[src/rtl/hazard_ctrl_pkg.sv]
// Shared hazard-control encodings and FSM state type.
package hazard_ctrl_pkg;

  // Width of the mult/div occupancy counter; covers latencies up to 63.
  localparam int unsigned MD_CNT_W = 6;

  typedef logic [1:0] hz_t;

  localparam hz_t HZ_NORMAL = 2'b00;
  localparam hz_t HZ_FLUSH  = 2'b01;
  localparam hz_t HZ_STALL  = 2'b10;

  typedef enum logic {
    RUN     = 1'b0,
    MD_BUSY = 1'b1
  } md_state_e;

endpackage

[src/rtl/hazard_ctrl_if.sv]
// Hazard detection inputs from the pipeline and HzCtrl outputs back to it.
interface hazard_ctrl_if;
  import hazard_ctrl_pkg::*;

  logic [4:0] id_rs_addr;
  logic [4:0] id_rt_addr;
  logic       id_uses_rt;
  logic       ex_mem_rd;
  logic [4:0] ex_rt_addr;
  logic       ex_branch_taken;
  logic       id_jump;
  logic       ex_md_start;
  logic       mem_wait;

  hz_t        pc_hz;
  hz_t        if_id_hz;
  hz_t        id_ex_hz;
  hz_t        ex_mem_hz;

  // Pipeline side: reports hazard conditions, consumes controls.
  modport master (
    output id_rs_addr, id_rt_addr, id_uses_rt, ex_mem_rd, ex_rt_addr,
           ex_branch_taken, id_jump, ex_md_start, mem_wait,
    input  pc_hz, if_id_hz, id_ex_hz, ex_mem_hz
  );

  // Controller side.
  modport slave (
    input  id_rs_addr, id_rt_addr, id_uses_rt, ex_mem_rd, ex_rt_addr,
           ex_branch_taken, id_jump, ex_md_start, mem_wait,
    output pc_hz, if_id_hz, id_ex_hz, ex_mem_hz
  );

endinterface

[src/rtl/hazard_ctrl_md_occupancy_cnt.sv]
// Down-counter tracking remaining mult/div EX cycles.
module md_occupancy_cnt
  import hazard_ctrl_pkg::*;
#(
  parameter int unsigned MD_LATENCY = 32
) (
  input  logic clk,
  input  logic rst_n,
  input  logic load,
  input  logic dec,
  output logic zero_c
);

  logic [MD_CNT_W-1:0] cnt;

  // Load latency-1 on start, otherwise count down while requested.
  always_ff @(posedge clk or negedge rst_n) begin
    if (!rst_n) begin
      cnt <= '0;
    end else if (load) begin
      cnt <= MD_CNT_W'(MD_LATENCY - 1);
    end else if (dec && (cnt != '0)) begin
      cnt <= cnt - MD_CNT_W'(1);
    end
  end

  assign zero_c = (cnt == '0);

endmodule

[src/rtl/hazard_ctrl.sv]
// Pipeline hazard controller: load-use, branch, jump, mult/div and memory-wait sequencing.
module hazard_ctrl
  import hazard_ctrl_pkg::*;
#(
  parameter int unsigned MD_LATENCY = 32,
  parameter int unsigned CNT_W      = 32
) (
  input  logic             clk,
  input  logic             rst_n,
  hazard_ctrl_if.slave     hz_if,
  output logic             md_busy,
  output logic [CNT_W-1:0] stall_cycles
);

  md_state_e state;
  logic      md_zero;
  logic      md_load;
  logic      md_dec;
  logic      md_stall;
  logic      branch_eff;
  logic      load_use;
  hz_t       pc_hz_c;
  hz_t       if_id_hz_c;
  hz_t       id_ex_hz_c;
  hz_t       ex_mem_hz_c;

  // Start is only accepted when memory is not freezing the pipe; branches
  // and starts seen while busy belong to the held instruction and are ignored.
  assign md_load    = (state == RUN) && hz_if.ex_md_start && !hz_if.mem_wait;
  assign md_dec     = (state == MD_BUSY);
  assign md_stall   = ((state == RUN) && hz_if.ex_md_start) ||
                      ((state == MD_BUSY) && !md_zero);
  assign branch_eff = (state == RUN) && hz_if.ex_branch_taken;
  assign load_use   = hz_if.ex_mem_rd && (hz_if.ex_rt_addr != 5'd0) &&
                      ((hz_if.ex_rt_addr == hz_if.id_rs_addr) ||
                       (hz_if.id_uses_rt && (hz_if.ex_rt_addr == hz_if.id_rt_addr)));

  md_occupancy_cnt #(
    .MD_LATENCY (MD_LATENCY)
  ) u_md_cnt (
    .clk    (clk),
    .rst_n  (rst_n),
    .load   (md_load),
    .dec    (md_dec),
    .zero_c (md_zero)
  );

  // Mult/div occupancy FSM; md_busy mirrors the state.
  always_ff @(posedge clk or negedge rst_n) begin
    if (!rst_n) begin
      state   <= RUN;
      md_busy <= 1'b0;
    end else begin
      case (state)
        RUN: begin
          if (md_load) begin
            state   <= MD_BUSY;
            md_busy <= 1'b1;
          end
        end
        MD_BUSY: begin
          if (md_zero) begin
            state   <= RUN;
            md_busy <= 1'b0;
          end
        end
        default: begin
          state   <= RUN;
          md_busy <= 1'b0;
        end
      endcase
    end
  end

  // Priority-ordered hazard controls, forced to normal while in reset.
  always_comb begin
    pc_hz_c     = HZ_NORMAL;
    if_id_hz_c  = HZ_NORMAL;
    id_ex_hz_c  = HZ_NORMAL;
    ex_mem_hz_c = HZ_NORMAL;
    if (rst_n) begin
      if (hz_if.mem_wait) begin
        pc_hz_c     = HZ_STALL;
        if_id_hz_c  = HZ_STALL;
        id_ex_hz_c  = HZ_STALL;
        ex_mem_hz_c = HZ_STALL;
      end else if (md_stall) begin
        pc_hz_c     = HZ_STALL;
        if_id_hz_c  = HZ_STALL;
        id_ex_hz_c  = HZ_STALL;
        ex_mem_hz_c = HZ_FLUSH;
      end else if (branch_eff) begin
        if_id_hz_c  = HZ_FLUSH;
        id_ex_hz_c  = HZ_FLUSH;
      end else if (load_use) begin
        pc_hz_c     = HZ_STALL;
        if_id_hz_c  = HZ_STALL;
        id_ex_hz_c  = HZ_FLUSH;
      end else if (hz_if.id_jump) begin
        if_id_hz_c  = HZ_FLUSH;
      end
    end
  end

  assign hz_if.pc_hz     = pc_hz_c;
  assign hz_if.if_id_hz  = if_id_hz_c;
  assign hz_if.id_ex_hz  = id_ex_hz_c;
  assign hz_if.ex_mem_hz = ex_mem_hz_c;

  // Saturating count of PC-hold cycles.
  always_ff @(posedge clk or negedge rst_n) begin
    if (!rst_n) begin
      stall_cycles <= '0;
    end else if ((pc_hz_c == HZ_STALL) && (stall_cycles != '1)) begin
      stall_cycles <= stall_cycles + CNT_W'(1);
    end
  end

endmodule

[src/flat_wrapper.sv]
// flat-port wrapper written by rule: the top's interface ports become plain ports
module hazard_ctrl_flat import hazard_ctrl_pkg::*;
#(
  parameter int unsigned MD_LATENCY = 32,
  parameter int unsigned CNT_W      = 32
)
  (clk, rst_n, md_busy, stall_cycles, hz_if_id_rs_addr, hz_if_id_rt_addr, hz_if_id_uses_rt, hz_if_ex_mem_rd, hz_if_ex_rt_addr, hz_if_ex_branch_taken, hz_if_id_jump, hz_if_ex_md_start, hz_if_mem_wait, hz_if_pc_hz, hz_if_if_id_hz, hz_if_id_ex_hz, hz_if_ex_mem_hz);
  hazard_ctrl_if hz_if_i ();
  input  logic clk;
  input  logic rst_n;
  output logic md_busy;
  output logic [CNT_W-1:0] stall_cycles;
  input wire logic [$bits(hz_if_i.id_rs_addr)-1:0] hz_if_id_rs_addr;
  input wire logic [$bits(hz_if_i.id_rt_addr)-1:0] hz_if_id_rt_addr;
  input wire logic [$bits(hz_if_i.id_uses_rt)-1:0] hz_if_id_uses_rt;
  input wire logic [$bits(hz_if_i.ex_mem_rd)-1:0] hz_if_ex_mem_rd;
  input wire logic [$bits(hz_if_i.ex_rt_addr)-1:0] hz_if_ex_rt_addr;
  input wire logic [$bits(hz_if_i.ex_branch_taken)-1:0] hz_if_ex_branch_taken;
  input wire logic [$bits(hz_if_i.id_jump)-1:0] hz_if_id_jump;
  input wire logic [$bits(hz_if_i.ex_md_start)-1:0] hz_if_ex_md_start;
  input wire logic [$bits(hz_if_i.mem_wait)-1:0] hz_if_mem_wait;
  output wire logic [$bits(hz_if_i.pc_hz)-1:0] hz_if_pc_hz;
  output wire logic [$bits(hz_if_i.if_id_hz)-1:0] hz_if_if_id_hz;
  output wire logic [$bits(hz_if_i.id_ex_hz)-1:0] hz_if_id_ex_hz;
  output wire logic [$bits(hz_if_i.ex_mem_hz)-1:0] hz_if_ex_mem_hz;
  assign hz_if_i.id_rs_addr = hz_if_id_rs_addr;
  assign hz_if_i.id_rt_addr = hz_if_id_rt_addr;
  assign hz_if_i.id_uses_rt = hz_if_id_uses_rt;
  assign hz_if_i.ex_mem_rd = hz_if_ex_mem_rd;
  assign hz_if_i.ex_rt_addr = hz_if_ex_rt_addr;
  assign hz_if_i.ex_branch_taken = hz_if_ex_branch_taken;
  assign hz_if_i.id_jump = hz_if_id_jump;
  assign hz_if_i.ex_md_start = hz_if_ex_md_start;
  assign hz_if_i.mem_wait = hz_if_mem_wait;
  assign hz_if_pc_hz = hz_if_i.pc_hz;
  assign hz_if_if_id_hz = hz_if_i.if_id_hz;
  assign hz_if_id_ex_hz = hz_if_i.id_ex_hz;
  assign hz_if_ex_mem_hz = hz_if_i.ex_mem_hz;
  hazard_ctrl #(.MD_LATENCY(MD_LATENCY), .CNT_W(CNT_W)) u_core (.clk(clk), .rst_n(rst_n), .hz_if(hz_if_i), .md_busy(md_busy), .stall_cycles(stall_cycles));
endmodule
[config.mk]
export PLATFORM = asap7
export DESIGN_NAME = hazard_ctrl_flat
export DESIGN_NICKNAME = d
export VERILOG_FILES = /design/src/rtl/hazard_ctrl_pkg.sv /design/src/rtl/hazard_ctrl_if.sv /design/src/rtl/hazard_ctrl_md_occupancy_cnt.sv /design/src/rtl/hazard_ctrl.sv /design/src/flat_wrapper.sv
export SDC_FILE = /design/constraint.sdc
export NUM_CORES = 1
export LEC_CHECK = 0
export ABC_AREA = 1
export BUFFER_PORTS_ARGS = -buffer_cell BUFx2_ASAP7_75t_R
export CORE_AREA = 1.2 1.2 13 13.2
export CORNER = TC
export DETAILED_ROUTE_END_ITERATION = 10
export DIE_AREA = 0 0 14.2 14.4
export GPL_TIMING_DRIVEN = 0
export PLACE_DENSITY_LB_ADDON = 0.1
export SETUP_SLACK_MARGIN = 2.0
export SYNTH_ARGS = -nofsm -noshare
export SYNTH_HDL_FRONTEND = slang
export SYNTH_SLANG_ARGS = --single-unit
[constraint.sdc]
# times in ps, capacitances in fF
create_clock -name clk -period 640 [get_ports clk]
set_clock_uncertainty 15 [all_clocks]
set_input_delay 32 -clock clk [delete_from_list [all_inputs] [get_ports clk]]
set_output_delay 32 -clock clk [all_outputs]
set_load 0.5 [all_outputs]
# --- Yosys cells after proc, flatten, opt, wreduce, memory -nomap -nowiden ---
# Index checks and enable logic that the tools add are counted.
classes:
  n_reduce_logical: 18
  n_div: 0
  eq_ne: 6
  addsub: 2
  shift: 0
  mux: 27
  n_mul: 0
  order_cmp: 0
  bitwise_logic: 1
ops:
  columns: ["op", "count"]
  rows:
  - ["$add 32x1->32 const B", 1]
  - ["$mux 2", 16]
  - ["$ne 32x32->1 const B", 1]
  - ["$mux 6", 2]
  - ["$eq 5x5->1", 2]
  - ["$logic_and 1x1->1", 9]
  - ["$mux 1", 7]
  - ["$logic_not 6->1", 1]
  - ["$reduce_bool 6->1", 1]
  - ["$sub 6x1->6 const B", 1]
  - ["$reduce_bool 5->1", 1]
  - ["$pmux 1 s2", 2]
  - ["$eq 2x2->1 const B", 1]
  - ["$logic_not 1->1", 2]
  - ["$logic_or 1x1->1", 2]
  - ["$ne 2x1->1 const B", 1]
  - ["$ne 2x2->1 const B", 1]
  - ["$reduce_and 2->1", 1]
  - ["$reduce_bool 2->1", 1]
  - ["$not 1->1", 1]
totals:
  in_bits: 23
  mem_bits_rw: 0
  latchBits: 0
  mem_bits_ro: 0
  mem_count: 0
  reg_bits: 40
  wordCells: 58

# --- Longest topological paths before layout ---
# Gate-level depths: netlist of the first run.
logic_depth:
  depth_word: 11
  mapped_depth: 10

# --- By module ---
# From an unflattened synthesis of the first run, not the netlist that was laid out.
unflattened:
  hier_cells: 362
  hier_area_um2: 47.137
by_module_without_submodules:
  columns: ["module", "area_each_um2", "instances", "cells_each", "seq_area_each_um2"]
  rows:
  - ["hazard_ctrl", 41.043, 1, 317, 12.889]
  - ["md_occupancy_cnt", 6.094, 1, 45, 2.274]

# --- Worst setup path before layout of the first run ---
# Ideal clock, no wire load.
synth_timing:
  kind: "register to register"
  startpoint: "register u_core.stall_cycles[1]"
  endpoint: "register u_core.stall_cycles[31]"
  path_stages_with_launch: 10
  t_arrival_ps: 305.6
  slack_ps: 293.8
  setup_time_ps: 25.6
  path_cell_list: "DFFASRHQNx1 NOR3x2 NAND3x2 INVx2 NAND3x2 NOR3x2 AOI21x1 BUFx4f NAND2x1 NAND2x1"
synth_between:
  elab_chain_len: 2
  elab_cells_between_ends: 3
  classes_between: "add/sub (1); eq/ne (1); reduce/logical (1)"
synth_lines:
  columns: ["item", "line_no", "text"]
  rows:
  - ["start, declared", "hazard_ctrl.sv:12", "output logic [CNT_W-1:0] stall_cycles"]
  - ["start signal, assigned", "hazard_ctrl.sv:115", "stall_cycles <= stall_cycles + CNT_W'(1);"]
  - ["branches (longest 2 deep; another with $add 32x1->32)", null, null]
# Several ways; the timed one is not identified.
# A chain may end at the register's enable or synchronous reset.

# --- Final worst setup path of the first run ---
layout_timing:
  startpoint: "register u_core.u_md_cnt.cnt[0]"
  endpoint: "output hz_if_pc_hz[1]"
layout_between:
  elab_chain_len: 7
layout_lines:
  columns: ["item", "line_no", "text"]
  rows:
  - ["start, declared", "hazard_ctrl_md_occupancy_cnt.sv:14", "logic [MD_CNT_W-1:0] cnt;"]
  - ["start signal, assigned", "hazard_ctrl_md_occupancy_cnt.sv:21", "cnt <= MD_CNT_W'(MD_LATENCY - 1);"]
  - ["start signal, assigned", "hazard_ctrl_md_occupancy_cnt.sv:23", "cnt <= cnt - MD_CNT_W'(1);"]
  - ["$logic_not 6->1", "hazard_ctrl_md_occupancy_cnt.sv:27", "assign zero_c = (cnt == '0);"]
  - ["$logic_not 1->1", "hazard_ctrl.sv:32", "((state == MD_BUSY) && !md_zero);"]
  - ["$logic_and 1x1->1", "hazard_ctrl.sv:32", null]
  - ["$logic_or 1x1->1", "hazard_ctrl.sv:31", "assign md_stall = ((state == RUN) && hz_if.ex_md_start) ||"]
  - ["$mux 2", "hazard_ctrl.sv:87", "end else if (md_stall) begin"]
  - ["$mux 2", "hazard_ctrl.sv:82", "if (hz_if.mem_wait) begin"]
  - ["$mux 2", "hazard_ctrl.sv:81", "if (rst_n) begin"]
  - ["end, declared", "flat_wrapper.sv:22", "output wire logic [$bits(hz_if_i.pc_hz)-1:0] hz_if_pc_hz;"]
# No other way between the ends.

==> results of run 1 <==
cell type report:
| cell class | count | area, sq um | area share [%] |
|---|---|---|---|
| Clock buffer | 6 | 0.714 | 1.25 |
| Timing Repair Buffer | 63 | 4.59 | 8.04 |
| Sequential cell | 40 | 15.2 | 26.5 |
| Tie cell | 41 | 1.79 | 3.14 |
| Multi-Input combinational cell | 260 | 29.1 | 51.0 |
| Clock inverter | 2 | 0.160 | 0.281 |
| Inverter | 50 | 2.22 | 3.88 |
| Tap cell | 86 | 2.51 | 4.39 |
| Buffer | 10 | 0.860 | 1.51 |
metal layers:
| layer | global-route usage (%) | routed length, microns | vias up | part of all wire, % |
|---|---|---|---|---|
| M1 | - | - | 1293 | - |
| M7 | 0 | 0 | - | 0 |
| M4 | 2.34 | 66 | 44 | 7.1 |
| M6 | 0 | 0 | 0 | 0 |
| M5 | 2.38 | 47 | 0 | 5.1 |
| M3 | 11.4 | 446 | 107 | 48 |
| M2 | 12.5 | 368 | 1732 | 40 |
synthesized netlist by cell type (all sizes together) (2+ instances only):
| cell | count | area, sq um |
|---|---|---|
| AND4 | 2 | 0.204 |
| INV | 50 | 2.22 |
| BUF | 10 | 0.860 |
| AND3 | 16 | 1.40 |
| OA211 | 2 | 0.233 |
| OAI21 | 32 | 3.73 |
| AND2 | 9 | 0.787 |
| XOR2 | 37 | 5.93 |
| NOR3 | 5 | 1.06 |
| NOR2 | 38 | 3.32 |
| AOI21 | 12 | 1.40 |
| OR3 | 4 | 0.350 |
| NAND2 | 77 | 6.79 |
| AO21 | 6 | 0.525 |
| DFFASRHQN | 40 | 15.2 |
| NAND3 | 9 | 1.71 |
| XNOR2 | 8 | 1.28 |
per-stage QoR:
step | utilization [%] | power, W | cells | setup slack, ps
2_1_floorplan | - | 0.000199 | 401 | 294
3_3_place_gp | 41.3 | 0.000227 | 549 | 261
3_5_place_dp | 41.3 | 0.000228 | 549 | 260
4_1_cts | 42.0 | 0.000278 | 558 | 253
5_1_grt | 42.0 | 0.000288 | 558 | 239
6_report | 42.0 | 0.000274 | 558 | 258
cell families (layout without fill, tap and decap cells):
kind of cell / after synthesis / in the layout
and+or+nand+nor: 161 / 161
buffers and inverters: 60 / 131
AOI/OAI and AO/OA: 54 / 54
xor gates and xnor gates: 45 / 45
DFF: 40 / 40
other: 2 / 41
registers in the layout, indices dropped and copies added (netlist names):
name,cells
u_core.stall_cycles,32
u_core.md_dec,1
u_core.md_busy,1
u_core.u_md_cnt.cnt,6
power breakdown:
| group | internal (W) | leakage [nW] | switching [W] |
|---|---|---|---|
| combinational | 0.0000586 | 33.2 | 0.0000744 |
| sequential | 0.0000760 | 6.29 | 0.0000156 |
| clock | 0.0000221 | 1.08 | 0.0000273 |
| total | 0.000157 | 40.6 | 0.000117 |
worst paths after layout:
kind | slack (ps) | from | endpoint
max | 258 | u_core.u_md_cnt.cnt[0] | hz_if_pc_hz[1]
min | 8 | rst_n | u_core.stall_cycles[12]
max reg2reg | 261 | u_core.stall_cycles[1] | u_core.stall_cycles[10]
min reg2reg | 40 | u_core.stall_cycles[31] | u_core.stall_cycles[31]
max in group asynchronous | 564 | rst_n | u_core.md_busy
min in group clk | 15 | hz_if_ex_md_start | u_core.u_md_cnt.cnt[3]
what timing repair did:
| item | in CTS | in global routing |
|---|---|---|
| endpoints found under the hold margin | 27 | 0 |
| hold buffers | 1 | 0 |
| setup endpoints to repair | 0 | 0 |
==> impl_metrics.csv, run 1 <==
group,metric,value,unit
run_status,status,"finished, final reports clean",
critical_path,crit_cells,7,
clock_tree,cts_resized,0,
critical_path,cp.required,593,ps
power,p_leak,40.6,nW
placed_design,dp_hpwl,726,microns
placed_design,portBuffers,62,
grt,track_usage,5.84,%
route,ant_nets,0,
run,maxCapViolCount,0,
critical_path,critPathTopFamily,"compound AO/OA/AOI/OAI gates",
critical_path,cp.arrival,335,ps
layout,layout_commonest_cell,"NAND2x1",
sta,slew_violations,0,
route,dr.first_iter.drc_count,29,
yosys,syn_area,47.4,sq um
yosys,seq_area_frac_synth,32.0,%
placed_design,gp_congestion,0.505,
grt,grt_max_degree,42,
clock_tree,clk_path_buf_depth,2,
critical_path,cp_slowest_cell,"DFFASRHQNx1",
yosys,synth_flop_cell,"DFFASRHQNx1",
yosys,synthAdderAreaFrac,0,%
critical_path,crit_type,"reg2out",
layout,layout-drive-gt1-share,30.7,%
route,wl_per_cell,1.66,microns
critical_path,cp_num_buf_inv,2,
die,rows,43,
sta,finalCritPeriodShare,59.7,%
critical_path,r2r_cells,9,
sta,worst_pin_slew,191,ps
die,core,136,sq um
clock_tree,path_clk_slew,27,ps
critical_path,cp_max_fo,6,
worst_hold_path,hp-class,"in2async",
layout,insertedDiodeCount,0,
sta,setup_viol,0,
power,ir_worst_vdd,1180,uV
die,initial_core_util,34.9,%
placed_design,dpl-instance-area,56.2,sq um
grt,first_global_vias,3176,
sta,fmax,2620,MHz
yosys,synth_simple_gate_area_share,33.2,%
sta,rsz0062_at_grt,"false",
clock_tree,clock_latency,60,ps
grt,grt_overflow_total,0,
die,ios,64,
yosys,synth_comb_area_leader,"simple AND/OR/NAND/NOR gates",
route,viasPerCell,5.69,
yosys,synth-xor-area-share,15.2,%
clock_tree,cts_sinks,40,
clock_tree,cts_buffers,5,
yosys,ys_types,27,
layout,n_fill_cell,780,
sta,setup_tns,0,ps
sta,hold_viol,0,
clock_tree,cts_tree,"done",
die,die_w,14.2,microns
critical_path,end_kind,"output port",
critical_path,setup.worst_path.start_class,"register",
yosys,synth_area_per_cell,0.131,sq um
critical_path,worstPathCellList,"NAND2x1 -> NOR3x1 -> AOI21x1 -> AOI211x1 -> AOI21x1 -> BUFx2 -> BUFx2",
sta,timing.slew.headroom,40.2,%
yosys,synth-seq-cells,40,
layout,syn2layout_area_growth,20.4,%
route,vias,3176,
die,dieArea,204,sq um
yosys,async_flop_share,100,%
critical_path,max_stage_delay,75,ps
clock_tree,root_buffer,"BUFx4",
layout,layout_common_cells,"76 x NAND2x1, 70 x BUFx2, 48 x INVx1",
yosys,yosys_warnings,1,
sta,post-route-min-period,382,ps
grt,grt_pass1_wl,1510,microns
yosys,synth_compound_area_share,13.0,%
layout,nNetsFinal,494,
yosys,syn-instance-count,362,
die,fp.dieH,14.4,microns
clock_tree,cts_max_level,2,
clock_tree,cts_setup_buffers,0,
layout,design_area,57.1,sq um
power,power.density,4800,nW/um^2
route,drcViolationCount,0,
route,drt-pass1-iter-count,3,
sta,hold_slack,8.29,ps
route,wirelength,929,microns
No activity file was read; power rests on OpenSTA's default activity.
==> inputs of run 2 (changes only) <==
- clock period: 640 -> 320 ps (I/O delays scaled with it)
==> impl_metrics.csv, run 2 (synthesized netlist as in run 1, its figures left out) <==
group,metric,value,unit
worst_hold_path,hp-class,"in2async",
grt,track_usage,6.05,%
layout,design_area,59.5,sq um
critical_path,worstPathCellList,"NAND2x1 -> NOR3x1 -> AOI21x1 -> BUFx3 -> AO21x1 -> AOI21x1 -> AOI21x1 -> BUFx6f -> NAND2x1 -> NAND2x1",
clock_tree,cts_buffers,5,
clock_tree,cts_max_level,2,
critical_path,cp-startpoint,"u_core.u_md_cnt.cnt[2]",
layout,regMostFlops,"u_core.stall_cycles",
run,maxCapViolCount,0,
sta,finalCritPeriodShare,101,%
route,wl_per_cell,1.70,microns
layout,n_fill_cell,727,
critical_path,crit_type,"reg2reg",
run_status,failed_checks,"negative setup slack",
sta,fin_ws,-3.70,ps
placed_design,dpl-instance-area,56.4,sq um
route,ant_nets,0,
sta,timing.slew.headroom,64.7,%
grt,grt_overflow_total,0,
sta,post-route-min-period,324,ps
route,wirelength,984,microns
route,viasPerCell,5.77,
route,vias,3346,
sta,fmax,3090,MHz
layout,layout-drive-gt1-share,34.6,%
die,dieArea,204,sq um
grt,grt_pass1_wl,1560,microns
power,power.total,0.000575,W
critical_path,r2r-start,"u_core.u_md_cnt.cnt[2]",
layout,largest_reg_flops,32,
layout,largest_registers,"u_core.stall_cycles x32, u_core.u_md_cnt.cnt x6",
clock_tree,path_clk_slew,23,ps
placed_design,dp_hpwl,732,microns
placed_design,dp.cells,549,
critical_path,setup.worst_path.start_class,"register",
sta,worst_pin_slew,113,ps
critical_path,max_stage_delay,67,ps
sta,setup_viol,22,
critical_path,cp_num_buf_inv,2,
clock_tree,root_buffer,"BUFx4",
die,ios,64,
layout,nNetsFinal,519,
critical_path,rrSetupSlack,-4,ps
grt,grt_max_degree,24,
die,die_w,14.2,microns
sta,slew_violations,0,
critical_path,regToRegEndpoint,"u_core.stall_cycles[19]",
layout,layout_commonest_cell,"NAND2x1",
clock_tree,cts_sinks,40,
grt,first_global_vias,3174,
clock_tree,cts_tree,"done",
sta,setup_tns,-36.8,ps
power,ir_worst_vdd,2580,uV
run_status,status,"finished with violations",
die,rows,43,
placed_design,gp_congestion,0.509,
critical_path,cp.required,345,ps
critical_path,cp_max_fo,10,
layout,insertedDiodeCount,0,
die,core,136,sq um
route,drcViolationCount,0,
route,dr.first_iter.drc_count,34,
die,initial_core_util,34.9,%
clock_tree,clock_latency,57,ps
die,fp.dieH,14.4,microns
critical_path,critPathTopFamily,"compound AO/OA/AOI/OAI gates",
sta,hold_viol,0,
route,drt-pass1-iter-count,2,
power,p_leak,44.5,nW
sta,rsz0062_at_grt,"true",
layout,layout.cells.non_filler,580,
power,power.density,9660,nW/um^2
critical_path,end_kind,"register",
critical_path,cp.arrival,349,ps
critical_path,cp_slowest_cell,"DFFASRHQNx1",
critical_path,r2r_cells,10,
layout,layout_common_cells,"74 x NAND2x1, 63 x BUFx2, 48 x INVx1",
placed_design,portBuffers,62,
clock_tree,clk_path_buf_depth,2,
layout,syn2layout_area_growth,25.4,%
run 2: per-stage QoR:
step	hold WS (ps)	utilization, %	worst slack (ps)
final	3.99	43.7	-3.70
after global routing	4.89	43.7	-16.6
after CTS	2.87	43.5	-2.12
after detailed placement	40.4	41.5	-54.8
after global placement	40.5	41.5	-50.9
after floorplan	-20.2	-	-17.9
run 2: final cells by class:
type                            count  area, sq um  share of cell area, %
Multi-Input combinational cell    260         29.3                   49.3
Sequential cell                    40         15.2                   25.5
Timing Repair Buffer               89         6.95                   11.7
Tap cell                           86         2.51                   4.21
Inverter                           50         2.23                   3.75
Tie cell                           41         1.79                   3.01
Buffer                              9        0.991                   1.67
Clock buffer                        5        0.510                  0.858
run 2: what timing repair did:
item,in CTS,in global routing
setup buffers,19,3
resized for setup,10,4
pin swaps,9,5
endpoints found under the setup margin,37,35
hold endpoints to repair,42,0
hold buffers,5,0
run 2: report_power, final:
group / switching [W] / total [W] / leakage (nW) / internal (W)
sequential: 0.0000248 / 0.000177 / 6.29 / 0.000152
clock: 0.0000480 / 0.0000766 / 0.597 / 0.0000286
combinational: 0.000167 / 0.000321 / 37.6 / 0.000154
run 2: how the worst max path moves through the flow:
stage / slack, ps / end / cells after the start
final: -4 / u_core.stall_cycles[19] / 10
after global routing: -17 / u_core.stall_cycles[19] / 10
after CTS: -2 / u_core.stall_cycles[17] / 9
after detailed placement: -55 / u_core.stall_cycles[10] / 9
after global placement: -51 / u_core.stall_cycles[9] / 9
after floorplan: -18 / u_core.stall_cycles[22] / 9
run 2: metal layers:
layer	GRT usage, %	share of wire, %	vias to the layer above	wire (microns)
M1	-	-	1340	-
M2	13.5	42	1839	413
M3	11.9	48	121	474
M4	1.93	5.2	46	51
M5	2.30	4.6	0	45
M6	0	0	0	0
M7	0	0	-	0
run 2: worst reg2reg max path, stage by stage (launching register included):
cell and delay, ps:
DFFASRHQNx1 67, NAND2x1 28, NOR3x1 22, AOI21x1 19, BUFx3 24, AO21x1 20
AOI21x1 19, AOI21x1 33, BUFx6f 34, NAND2x1 16, NAND2x1 12
==> inputs of run 3 (changes only) <==
- REMOVE_ABC_BUFFERS: default -> 1
- SYNTH_HIERARCHICAL: default -> 1
- SYNTH_MINIMUM_KEEP_SIZE: default -> 0
==> impl_metrics.csv, run 3 <==
group,metric,value,unit
grt,grt_pass1_wl,1580,microns
layout,layout_common_cells,"62 x BUFx2, 51 x INVx1, 40 x DFFASRHQNx1, 40 x TIEHIx1, 39 x NOR2x1",
yosys,syn-instance-count,362,
route,wl_m2,400,microns
grt,gr-max-usage-layer,"M2",
placed_design,dp_slack,-155,ps
clock_tree,cts_buffers,5,
route,drt-pass1-iter-count,4,
critical_path,r2r-start,"u_core/u_md_cnt/cnt[0]",
grt,use_m2,13.4,%
critical_path,max_stage_delay,72,ps
sta,slew_violations,0,
run_status,status,"finished with violations",
sta,hold_slack,-0.0316,ps
yosys,synth-xor-area-share,9.87,%
layout,syn2layout_area_growth,31.1,%
grt,use_m4,2.70,%
route,wirelength,970,microns
worst_hold_path,hp-class,"in2async",
power,p_leak,50.0,nW
yosys,async_flop_share,100,%
critical_path,cp_slowest_cell,"DFFASRHQNx1",
route,dr.first_iter.drc_count,26,
critical_path,crit_type,"reg2reg",
critical_path,cp.required,346,ps
yosys,synth_area_per_cell,0.130,sq um
critical_path,end_kind,"register",
clock_tree,cts_max_level,2,
clock_tree,clk_path_buf_depth,2,
sta,setup_tns,-126,ps
yosys,seq_area_frac_synth,32.2,%
placed_design,portBuffers,62,
yosys,synth_comb_area_leader,"simple AND/OR/NAND/NOR gates",
die,dieArea,204,sq um
run_status,failed_checks,"negative hold slack, negative setup slack",
sta,post-route-min-period,331,ps
route,ant_nets,0,
route,wl_per_cell,1.64,microns
clock_tree,root_buffer,"BUFx4",
die,ios,64,
yosys,synth.largest_area_cell,"DFFASRHQNx1",
yosys,yosysMostFrequentCell,"INVx1",
grt,grtUsagem3,11.7,%
die,initial_core_util,34.6,%
yosys,syn_area,47.1,sq um
critical_path,worstPathCellList,"NAND2x2 -> NOR2x2 -> NAND2x2 -> INVx2 -> OA21x2 -> AND2x4 -> NOR2x2 -> INVx4 -> AOI21x1 -> BUFx10 -> NAND2x2 -> NAND2x2",
placed_design,dpl-instance-area,55.2,sq um
grt,grt_max_degree,47,
yosys,synth_simple_gate_area_share,34.2,%
yosys,yosys_warnings,34,
sta,finalCritPeriodShare,104,%
yosys,synthTopCellsByArea,"DFFASRHQNx1 32%, XOR2x2 9.5%, NAND2x1 7.8%",
critical_path,regToRegEndpoint,"u_core/stall_cycles[15]",
grt,first_global_vias,3261,
route,wl_m3,459,microns
placed_design,dp.cells,539,
critical_path,cp_max_fo,8,
layout,insertedDiodeCount,0,
die,fp.dieH,14.4,microns
yosys,synthTopCellsByCount,"53 x INVx1, 42 x NAND2x1, 40 x DFFASRHQNx1, 40 x NOR2x1, 28 x XOR2x2",
critical_path,setup.worst_path.start_class,"register",
power,power.total,0.000609,W
yosys,synth_flop_cell,"DFFASRHQNx1",
yosys,synth_compound_area_share,15.3,%
layout,layout.cells.non_filler,592,
clock_tree,path_clk_slew,23,ps
critical_path,cp-endpoint,"u_core/stall_cycles[15]",
critical_path,path_common_cell,"NAND2x2",
layout,largest_reg_flops,32,
run,maxCapViolCount,0,
route,vias,3341,
layout,layout_commonest_cell,"BUFx2",
clock_tree,cts_tree,"done",
layout,design_area,61.8,sq um
layout,largest_registers,"u_core/stall_cycles x32, u_core/u_md_cnt/cnt x6",
sta,fin_ws,-11.3,ps
clock_tree,clock_latency,58,ps
layout,layout-drive-gt1-share,44.5,%
yosys,synth-seq-cells,40,
sta,rsz0062_at_grt,"true",
critical_path,cp-startpoint,"u_core/u_md_cnt/cnt[0]",
clock_tree,cts_sinks,40,
power,power.density,9850,nW/um^2
route,drcViolationCount,0,
sta,hold_viol,1,
yosys,synthAdderAreaFrac,0,%
route,dr_wl_m4,69,microns
sta,setup_viol,19,
yosys,ys_types,31,
placed_design,dp_hpwl,692,microns
route,viasPerCell,5.64,
layout,regMostFlops,"u_core/stall_cycles",
die,die_w,14.2,microns
grt,track_usage,6.09,%
sta,timing.slew.headroom,29.2,%
power,ir_worst_vdd,3230,uV
grt,grt_overflow_total,0,
die,core,136,sq um
critical_path,r2r_cells,12,
sta,fmax,3020,MHz
critical_path,cp.arrival,357,ps
placed_design,gp_congestion,0.510,
die,rows,43,
yosys,yosys.area.top_type_share,32.2,%
critical_path,rrSetupSlack,-11,ps
sta,worst_pin_slew,226,ps
layout,nNetsFinal,528,
-- run 3: layer usage --
| metal | up-vias | part of all wire (%) |
|---|---|---|
| M7 | - | 0 |
| M6 | 0 | 0 |
| M5 | 0 | 4.1 |
| M4 | 42 | 7.1 |
| M3 | 113 | 47 |
| M2 | 1838 | 41 |
| M1 | 1348 | - |
-- run 3: per-stage QoR --
step                hold WS (ps)  util [%]
floorplan                  -20.2         -
global placement            47.3      40.3
detailed placement          47.5      40.6
CTS                         3.28      44.6
global route                2.82      45.4
finish                   -0.0316      45.4
-- run 3: logic make-up (layout without fill, tap and decap cells) --
group | Yosys count | count (layout)
and+or+nand+nor | 154 | 155
buffers and inverters | 73 | 178
AOI/OAI and AO/OA | 63 | 63
DFF | 40 | 40
xor gates and xnor gates | 29 | 29
other | 3 | 41
-- run 3: how the worst min path moves through the flow --
| stage | depth (start not counted) | slack, ps | from | end |
|---|---|---|---|---|
| finish | 2 | -0.03 | rst_n | u_core/stall_cycles[21] |
| global route | 2 | 3 | rst_n | u_core/stall_cycles[21] |
| CTS | 2 | 3 | rst_n | u_core/stall_cycles[21] |
| detailed placement | 1 | 48 | u_core/u_md_cnt/cnt[5] | u_core/u_md_cnt/cnt[4] |
| global placement | 1 | 47 | u_core/u_md_cnt/cnt[5] | u_core/u_md_cnt/cnt[4] |
| floorplan | 0 | -20 | rst_n | u_core/md_busy |
-- run 3: area by class of cell --
cell class,count,area [sq um]
Timing Repair Buffer,108,9.27
Inverter,62,2.90
Sequential cell,40,15.2
Clock buffer,8,0.831
Fill cell,744,74.2
Multi-Input combinational cell,247,29.3
Tie cell,41,1.79
Tap cell,86,2.51
-- run 3: repair_timing --
| action | in CTS | in global routing |
|---|---|---|
| hold buffers | 3 | 0 |
| endpoints found under the setup margin | 38 | 37 |
| hold endpoints to repair | 46 | 0 |
| resized for setup | 30 | 8 |
| cloned | 1 | 0 |
| setup buffers | 34 | 7 |
| pin swaps | 24 | 13 |
-- run 3: worst max-delay path, delay by kind of cell (launching register included) --
family                 cells  cell delay (ps)
AOI/OAI and AO/OA          2               49
DFF                        1               72
buffers and inverters      3               56
and+or+nand+nor            7              115
-- run 3: power by group --
part	switching, W	leakage [nW]	internal, W	total (W)
clock	0.0000496	0.972	0.0000448	0.0000944
sequential	0.0000254	6.74	0.000166	0.000191
combinational	0.000174	42.3	0.000150	0.000323
total	0.000249	50.0	0.000360	0.000609
